[src/rtl/noc_flit_router.sv]
// noc_flit_router: flit FIFO + wormhole forwarding of NI packets to one of four output ports
module noc_flit_router #(
  parameter int         FIFO_DEPTH = 4,
  parameter logic [5:0] HEADER_TAG = 6'b101111,
  parameter logic [7:0] TAIL_FLIT  = 8'hFF,
  parameter int         MAX_DATA   = 4
) (
  input  logic       clk,
  input  logic       rst_n,
  input  logic [7:0] in_flit,
  input  logic       in_valid,
  output logic       in_ready,
  output logic [7:0] out_flit,
  output logic [3:0] out_valid,
  input  logic [3:0] out_ready,
  output logic       bad_header,
  output logic [7:0] pkt_count
);
  localparam int AW = $clog2(FIFO_DEPTH);
  localparam int CW = $clog2(MAX_DATA + 1);
  typedef enum logic {IDLE, FWD} state_t;
  state_t        state_q, state_d;
  logic [7:0]    mem_q [FIFO_DEPTH];
  logic [AW-1:0] wr_ptr_q, wr_ptr_d, rd_ptr_q, rd_ptr_d;
  logic [AW:0]   count_q, count_d;
  logic [1:0]    dest_q, dest_d;
  logic [CW-1:0] dcnt_q, dcnt_d;
  logic [7:0]    slot_flit_q, slot_flit_d;
  logic [3:0]    slot_valid_q, slot_valid_d;
  logic          slot_last_q, slot_last_d;
  logic          bad_q, bad_d;
  logic [7:0]    pkt_q, pkt_d;
  logic [7:0]    head;
  logic          empty, is_hdr, closing, slot_take, slot_free, push, pop, load, discard;
  assign head      = mem_q[rd_ptr_q];
  assign empty     = count_q == '0;
  assign in_ready  = count_q != (AW+1)'(FIFO_DEPTH);
  assign is_hdr    = head[7:2] == HEADER_TAG;
  assign closing   = head == TAIL_FLIT || dcnt_q == CW'(MAX_DATA);
  assign slot_take = |(slot_valid_q & out_ready);
  assign slot_free = slot_valid_q == '0 || slot_take;
  assign push      = in_valid && in_ready;
  assign out_flit   = slot_flit_q;
  assign out_valid  = slot_valid_q;
  assign bad_header = bad_q;
  assign pkt_count  = pkt_q;
  // FSM state register
  always_ff @(posedge clk)
    state_q <= !rst_n ? IDLE : state_d;
  // FSM next state: enter FWD when a header reaches the slot, leave when the closing flit does
  always_comb
    state_d = (!empty && state_q == IDLE && is_hdr && slot_free) ? FWD :
              (!empty && state_q == FWD && slot_free && closing) ? IDLE : state_q;
  // FSM outputs: slot load, discard of stray flits, FIFO pointers and counters
  always_comb begin
    load         = !empty && slot_free && (state_q == FWD || is_hdr);
    discard      = !empty && state_q == IDLE && !is_hdr;
    pop          = load || discard;
    wr_ptr_d     = wr_ptr_q + AW'(push);
    rd_ptr_d     = rd_ptr_q + AW'(pop);
    count_d      = count_q + (AW+1)'(push) - (AW+1)'(pop);
    dest_d       = (load && state_q == IDLE) ? head[1:0] : dest_q;
    dcnt_d       = (load && state_q == IDLE) ? '0 : (load ? dcnt_q + 1'b1 : dcnt_q);
    slot_flit_d  = load ? head : slot_flit_q;
    slot_valid_d = load ? 4'b0001 << (state_q == IDLE ? head[1:0] : dest_q) :
                   (slot_take ? 4'b0000 : slot_valid_q);
    slot_last_d  = load ? (state_q == FWD && closing) : slot_last_q;
    bad_d        = discard;
    pkt_d        = pkt_q + 8'(slot_take && slot_last_q);
  end
  // datapath registers
  always_ff @(posedge clk) begin
    if (!rst_n) begin
      wr_ptr_q     <= '0;
      rd_ptr_q     <= '0;
      count_q      <= '0;
      dest_q       <= '0;
      dcnt_q       <= '0;
      slot_flit_q  <= '0;
      slot_valid_q <= '0;
      slot_last_q  <= 1'b0;
      bad_q        <= 1'b0;
      pkt_q        <= '0;
    end else begin
      wr_ptr_q     <= wr_ptr_d;
      rd_ptr_q     <= rd_ptr_d;
      count_q      <= count_d;
      dest_q       <= dest_d;
      dcnt_q       <= dcnt_d;
      slot_flit_q  <= slot_flit_d;
      slot_valid_q <= slot_valid_d;
      slot_last_q  <= slot_last_d;
      bad_q        <= bad_d;
      pkt_q        <= pkt_d;
    end
  end
  // FIFO storage, contents need no reset
  always_ff @(posedge clk)
    if (push) mem_q[wr_ptr_q] <= in_flit;
endmodule

[config.mk]
export PLATFORM = ihp-sg13g2
export DESIGN_NAME = noc_flit_router
export DESIGN_NICKNAME = d
export VERILOG_FILES = /design/src/rtl/noc_flit_router.sv
export SDC_FILE = /design/constraint.sdc
export NUM_CORES = 1
export LEC_CHECK = 0
export BUFFER_PORTS_ARGS = -buffer_cell sg13g2_buf_4
export CAP_MARGIN = 20
export CORE_MARGIN = 24
export CORE_UTILIZATION = 33
export CTS_BUF_LIST = sg13g2_buf_8
export CTS_CLUSTER_SIZE = 5
export DETAILED_ROUTE_END_ITERATION = 7
export GPL_TIMING_DRIVEN = 0
export SLEW_MARGIN = 40
export SYNTH_ARGS = -nofsm -noshare
export SYNTH_HDL_FRONTEND = slang
export SYNTH_SLANG_ARGS = --single-unit
[constraint.sdc]
create_clock -name clk -period 2 [get_ports clk]
set_input_delay 0.4 -clock clk [delete_from_list [all_inputs] [get_ports clk]]
set_output_delay 0.4 -clock clk [all_outputs]
set_load 0.02 [all_outputs]
Word level (Yosys, flattened, before mapping)
Memories as Yosys holds them, arrays and structs flattened. A register that Yosys moved wholly into a read port is not among the register bits. Cells that the tools add are included.

Register bits after elaboration: 35. Bits in writable memories: 32. Output and inout port bits: 22. Logic and storage cells: 59. Memories kept: 1.

$add $sub $neg: 6. Eq/ne operators: 4. Shift operators: 1. Muxes and demuxes: 8. Bitwise logic cells: 3. Reduce and logical (&&, ||, !) cells: 25.

Memories: mem_q (depth 4, bits a word 8, read ports 1, clocked after Yosys merged registers in 1, write ports 1, line 23) `logic [7:0] mem_q [FIFO_DEPTH];`.

Operators by type and width (number): logical AND 1 bit (13); adder 8 x 1 -> 8 bit (1); equality test 8 bit, second input constant (1); two-way mux 4 bit (2); equality test 6 bit, second input constant (1); adder 2 x 1 -> 2 bit (2); bitwise AND 4 bit (1); logical NOT 4 bit (1); logical OR 1 bit (4); two-way mux 1 bit (4); two-way mux 2 bit (2); nonzero test 2 bit (2); OR reduction 4 bit (1); left shift 1 x 2 -> 4 bit, first input constant (1); adder 3 x 1 -> 3 bit (1); adder 3 x 1 -> 3 bit, second input constant (1); equality test 3 bit, second input constant (1); logical NOT 3 bit (1); inequality test 3 bit, second input constant (1); subtractor 3 x 1 -> 3 bit (1); logical NOT 1 bit (2); NOT 1 bit (2); OR reduction 2 bit (1).

Logic depth before layout (Yosys ltp)
Gate-level depths: netlist of run 1.

Depth after elaboration: 8. Depth in mapped cells: 8.

Least setup slack after synthesis of run 1
OpenSTA, ideal clock, no wires.

Path type: input to register. Start: input port out_ready[0]. End: register dcnt_q[2]. Setup time: 121 ps. Arrival time: 1230 ps. Slack: 649 ps. Stages on the path: 8. Buffers on the path: 2. Cell sequence: a22oi_1 > nand3_1 > buf_2 > nand2_1 > buf_1 > nor4_1 > xnor2_1 > nor2_1.

Cells in the longest elaborated chain, start to end: 7.

Ends and longest elaborated chain: from (decl) (line 15) `input logic [3:0] out_ready,`; bitwise AND 4 bit * (line 40) `assign slot_take = |(slot_valid_q & out_ready);`; OR reduction 4 bit * (line 40); logical OR 1 bit * (line 41) `assign slot_free = slot_valid_q == '0 || slot_take;`; logical AND 1 bit * (2 in a row) (line 56) `load = !empty && slot_free && (state_q == FWD || is_hdr);`; logical AND 1 bit (line 63) `dcnt_d = (load && state_q == IDLE) ? '0 : (load ? dcnt_q + 1'b1 : dcnt_q);`; OR reduction 2 bit (no line); to (signal assigned) (line 89) `dcnt_q <= dcnt_d;`; to (decl) (line 27) `logic [CW-1:0] dcnt_q, dcnt_d;`.

Mark *: on every way between the ends. The rest lies on a longest branch, timed or not. A chain may end at the register's enable or synchronous reset.

==> flow_summary.toml, run 1 <==
[clock_network]
cts_tree = "built"
cts_hold_buffers = 0
clock_latency_ns = 0.23
cts_sinks = 67
clk_pin_slew_ns = 0.03
cts_buffers = 17
htree_levels = 4
cts-root-to-sink-buffers = 2
root_buffer = "buf_8"

[floorplan]
floorplan.tapcells = 0
placeable_area_um2 = 17030
num_rows = 34
die-width_um = 180.9
floorplan.die_area_um2 = 32710
initial_core_util_pct = 34.22
pin_count = 37
die_h_um = 180.9

[power]
worst_ir_drop_vdd_uv = 7337
static-leakage-power_nw = 645.2
p_sw_uw = 754.6
power.density_nw_per_um2 = 513.8
sw_frac_of_total_pct = 19.83
clkPwrFrac_pct = 27.0
internal_power_mw = 3.050
power_frac_comb_pct = 16.8
share_seq_of_total_power_pct = 56.2

[timing]
finalCritPeriodShare_pct = 88.98
layout_setup_ws_ns = 0.2204
final_hold_viol_count = 0
fin_worst_skew_ns = 0.003890
worst_max_slew_margin_expressed_relative_to_the_limit_pct = 88.40
clock_period_minus_worst_slack_ns = 1.780
clock.fmax_mhz = 561.9
fin_tns_setup_ns = 0
rsz0062_at_grt = "false"
fanout_violations = 1
final-setup-viol-count = 0
slew_violations = 0
worst_pin_slew_ns = 0.2910

[yosys]
dominantRegCellSynth = "dfrbpq_1"
synth_cells = 274
summed_instance_area_of_the_synthesized_netlist_um2 = 5826
synth-seq-area-share_pct = 56.34
postSynthRegisterBits = 67
postSynthAreaPerCell_um2 = 21.26
ys_warn_count = 1
count_of_different_cell_masters_after_synthesis = 35

[finish]
drive_above_1_share_pct = 15.99
final_core_utilization_pct = 43.50
layoutNonFillerInstCount = 419
final_nets = 423
area_growth_syn_to_layout_pct = 27.13
multi_input_comb_area_um2 = 2353
postLayoutCellArea_um2 = 7406
antennaDiodeCount = 0
filler_cell_count = 1011
seqCellArea_um2 = 3282

[placement]
place_ws_ns = -0.1929
gpl.final_weighted_congestion = 0.5395
dp.cells = 387
portBuffers = 36
hpwl_mm = 8.014
placedInstanceArea_um2 = 6907

[grt]
grt_use_total_pct = 4.643
global_route_metal2_utilization_pct = 11.20
use_metal4_pct = 0
grt_most_used_layer = "Metal2"
grt_max_degree = 17
grt_overflow_total = 0
number_of_global_route_vias_before_repair = 2556
grt_pass1_wl_mm = 17.03
grt.metal3_usage_pct = 7.738
antenna_found_initial = 0

[setup_path]
critical_path.endpoint_type = "flip-flop"
cp_data_arrival_time_ns = 1.87
critical_path.startpoint = "rd_ptr_q[0]"
timing.critical_path.required_ns = 2.09
worstPathMaxFanout = 8
crit_type = "flip-flop to flip-flop"
rr_startpoint = "rd_ptr_q[0]"
startpoint_type = "flip-flop"

[outcome]
failing_checks = "max-fanout violations"
outcome = "complete, but fails checks"

[route]
avgRoutedWirePerCell_um = 25.30
totalWireLength_mm = 10.60
via_count = 2284
ant_nets = 0
initialDrtViolationCount = 108
drt_pass1_iterations = 6
routed_via_density = 5.451
remaining_drc_errors = 0

[worst_hold_path]
hp-start = "out_flit[2]"
min-delay-path-class = "flip-flop to flip-flop"

[flow_run]
cap_violations = 0
-- power groups by stage --
| stage | Clock [mW] | Combinational (mW) | Sequential (mW) |
|---|---|---|---|
| floorplan | 0 | 0.474 | 2.13 |
| global placement | 0 | 0.594 | 2.15 |
| detailed placement | 0 | 0.626 | 2.16 |
| CTS | 1.05 | 0.640 | 2.14 |
| global route | 1.12 | 0.709 | 2.15 |
| finish | 1.03 | 0.641 | 2.14 |
-- path summary, 6_finish.rpt --
kind	end	slack, ns	cells after the start
worst min register to register	out_flit[2]	0.32	2
worst min-delay path	out_flit[2]	0.32	2
worst max register to register	out_flit[5]	0.22	10
worst max-delay path	out_flit[5]	0.22	10
-- cells in the final DEF (no fill, tap or decap), types with 2 or more instances in the layout --
master    netlist  layout
dfrbpq_1       67      67
tiehi           1      67
buf_4           1      38
mux2_1         34      34
nand2_1        23      23
nor2_1         20      20
inv_1           7      20
a21oi_1        19      19
buf_8           1      18
buf_1           6      15
o21ai_1        14      14
xnor2_1        10      10
nand3_1        10      10
mux4_1          8       8
and2_1          7       7
xor2_1          5       5
buf_2           2       5
a22oi_1         4       4
nand2b_1        4       4
a21o_1          4       4
and3_1          4       4
nor4_1          3       3
and4_1          2       2
nor2b_1         2       2
nor2_2          2       2
nor3_1          2       2
nand3b_1        2       2
or2_1           2       2
nand4_1         2       2
-- flip-flops by register name (all words and copies together), names as in the netlist, 3 cells and up --
name,cells
dcnt_q,3
mem_q,32
out_valid,4
out_flit,8
pkt_count,8
count_q,3
-- final cells by class --
cell class	instances	area share (%)
buffer	11	1.960
inverter	7	0.5145
multi-input combinational	188	31.77
clock buffer	17	5.414
clock inverter	13	0.9554
tie	67	6.565
timing repair buffer	49	8.501
sequential	67	44.32
-- synth_stat cells, drive strengths merged, types with 7 or more instances --
library cell | count | area [µm²]
dfrbpq | 67 | 3282
and2 | 7 | 63.50
buf | 11 | 145.2
nand2 | 23 | 166.9
nor2 | 22 | 166.9
xnor2 | 10 | 145.2
a21oi | 20 | 186.9
inv | 7 | 38.10
mux4 | 8 | 304.8
o21ai | 14 | 127.0
nand3 | 10 | 90.72
mux2 | 34 | 616.9
-- cell families after synthesis --
kind of cell / count (synthesis) / synth area share, %
xor gates and xnor gates: 15 / 3.737
muxes: 42 / 15.82
AOI/OAI and AO/OA: 43 / 7.254
and+or+nand+nor: 88 / 13.58
DFF: 67 / 56.34
other: 1 / 0.1246
buffers and inverters: 18 / 3.146
-- metrics by stage --
step / power [mW] / hold WS (ns)
6_report: 3.805 / 0.3170
2_1_floorplan: 2.608 / 0.2955
5_1_grt: 3.980 / 0.3346
3_3_place_gp: 2.743 / 0.3001
4_1_cts: 3.835 / 0.3193
3_5_place_dp: 2.783 / 0.3108
-- layer usage --
layer   share of wire (%)  vias up  routed length, µm
Metal4               0.88        0                 93
Metal3                 46       23               4892
Metal2                 53     1012               5616
Metal5                  0        -                  0
Metal1                  -     1249                  -
-- critical path, cell delays in order (launching register included) --
cell and delay [ns]:
dfrbpq_1 0.21, buf_16 0.09, buf_4 0.15, mux4_1 0.29
and4_1 0.15, a21oi_2 0.08, buf_2 0.16, buf_4 0.13
buf_1 0.19, o21ai_1 0.10, a21oi_1 0.10
-- what timing repair did --
item / 4_1_cts / 5_1_grt
hold endpoints to repair: 0 / 0
setup endpoints to repair: 10 / 10
setup buffers: 2 / 0
resized for setup: 1 / 4
(Power assumes the default switching activity.)
==> run 2, diff against run 1 <==
PLACE_DENSITY = 0.61   (was default)
==> run 2 against run 1 <==
- design area hardly changed
- die area stayed put
- sequential share of layout area hardly changed
- the flow still finishes with violations (max-fanout violations)
- critical path type unchanged
==> flow_summary.toml, run 2 (synthesis gave the netlist of run 1 again) <==
[outcome]
outcome = "complete, but fails checks"
failing_checks = "max-fanout violations"

[power]
worst_ir_drop_vdd_uv = 10040
static-leakage-power_nw = 642.0
power.density_nw_per_um2 = 514.9

[finish]
antennaDiodeCount = 0
layoutNonFillerInstCount = 420
postLayoutCellArea_um2 = 7410
drive_above_1_share_pct = 15.48
area_growth_syn_to_layout_pct = 27.19
largest_reg_flops = 32
final_nets = 424
final_cell_mix = "dfrbpq_1, tiehi, buf_4, mux2_1, nand2_1"
register_containing_the_most_flip_flops_in_the_final_layout = "mem_q"

[placement]
hpwl_mm = 7.827
placedInstanceArea_um2 = 6907
portBuffers = 36
gpl.final_weighted_congestion = 0.5407
dp.cells = 387

[floorplan]
floorplan.tapcells = 0
die_h_um = 180.9
initial_core_util_pct = 34.22
pin_count = 37
placeable_area_um2 = 17030
num_rows = 34
die-width_um = 180.9
floorplan.die_area_um2 = 32710

[route]
ant_nets = 0
initialDrtViolationCount = 72
remaining_drc_errors = 0
drt_pass1_iterations = 4
routedLengthmetal2_mm = 5.526
detailroute.wirelength.metal4_um = 90
via_count = 2266
avgRoutedWirePerCell_um = 24.59
routed_via_density = 5.395
totalWireLength_mm = 10.33
route.metal3.wl_mm = 4.710

[grt]
grt_pass1_wl_mm = 16.39
antenna_found_initial = 0
grt_max_degree = 17
grt_overflow_total = 0
number_of_global_route_vias_before_repair = 2535
grt_use_total_pct = 4.471

[flow_run]
cap_violations = 0

[clock_network]
cts_sinks = 67
htree_levels = 4
root_buffer = "buf_8"
clk_pin_slew_ns = 0.03
cts_tree = "built"
cts_buffers = 17
clock_latency_ns = 0.22
cts-root-to-sink-buffers = 2

[setup_path]
timing.critical_path.required_ns = 2.09
worstPathMaxFanout = 8
cp_data_arrival_time_ns = 1.94
top_cell_family_by_delay_on_the_critical_path = "buffers and inverters"
critical_path.endpoint_type = "flip-flop"
timing.critical_path.slowest_cell_delay_ns = 0.30
startpoint_type = "flip-flop"
worstPathBufferInverterCount = 5
crit_type = "flip-flop to flip-flop"
cp_cell_instances = "buf_16 > buf_4 > mux4_1 > and4_1 > a21oi_2 > buf_1 > buf_4 > buf_1 > o21ai_1 > a21oi_1"
crit_path_top_delay_cell = "mux4_1"

[timing]
clock_period_minus_worst_slack_ns = 1.854
worst_max_slew_margin_expressed_relative_to_the_limit_pct = 88.16
final-setup-viol-count = 0
fin_worst_skew_ns = 0.004095
worst_pin_slew_ns = 0.2968
clock.fmax_mhz = 539.4
finalCritPeriodShare_pct = 92.69
final_hold_viol_count = 0
slew_violations = 0
fin_tns_setup_ns = 0
rsz0062_at_grt = "false"
fanout_violations = 1

[worst_hold_path]
min-delay-path-class = "flip-flop to flip-flop"
==> run 2: area by class of cell <==
cell class | count | area, µm²
Inverter | 7 | 38.10
Timing Repair Buffer | 50 | 633.2
Clock buffer | 17 | 401.0
Multi-Input combinational cell | 188 | 2353
Fill cell | 1017 | 9616
Buffer | 11 | 145.2
Sequential cell | 67 | 3282
Tie cell | 67 | 486.3
Clock inverter | 13 | 70.76
==> run 2: worst paths after layout <==
kind              cells after the start  slack (ns)         from     endpoint
hold / removal                        2        0.31  out_flit[1]  out_flit[1]
hold reg to reg                       2        0.31  out_flit[1]  out_flit[1]
setup reg to reg                     10        0.15  rd_ptr_q[0]  out_flit[5]
setup / recovery                     10        0.15  rd_ptr_q[0]  out_flit[5]
==> run 2: where the power goes <==
| part | total [mW] | internal, mW | switching (mW) |
|---|---|---|---|
| registers | 2.14 | 2.06 | 0.0735 |
| logic | 0.643 | 0.352 | 0.292 |
| clock network | 1.03 | 0.637 | 0.397 |
| total | 3.82 | 3.05 | 0.762 |
==> run 2: worst register-to-register path: stages, from the launching register on <==
cell      delay [ns]
dfrbpq_1        0.21
buf_16          0.09
buf_4           0.15
mux4_1          0.30
and4_1          0.14
a21oi_2         0.08
buf_1           0.20
buf_4           0.16
buf_1           0.19
o21ai_1         0.10
a21oi_1         0.09
==> run 2: metal layers <==
layer   track usage (%)  vias up  part of all wire (%)
Metal1                -     1248                     -
Metal2            10.63     1002                    54
Metal3            7.571       16                    46
Metal4                0        0                  0.87
Metal5                0        -                     0
==> run 2: repair_timing <==
action / in CTS / in global routing
gates resized for setup: 1 / 2
setup buffers: 2 / 1
hold buffers: 0 / 0
setup endpoints to repair: 11 / 11
==> run 2: metrics by stage <==
stage	util, %	setup slack (ns)	power, mW	hold WS [ns]
finish	43.52	0.1462	3.815	0.3107
global route	43.52	0.007180	3.974	0.3263
CTS	43.44	0.01276	3.840	0.3155
detailed placement	40.57	-0.1725	2.784	0.3068
global placement	40.10	0.4221	2.748	0.2991
floorplan	-	0.6495	2.608	0.2955
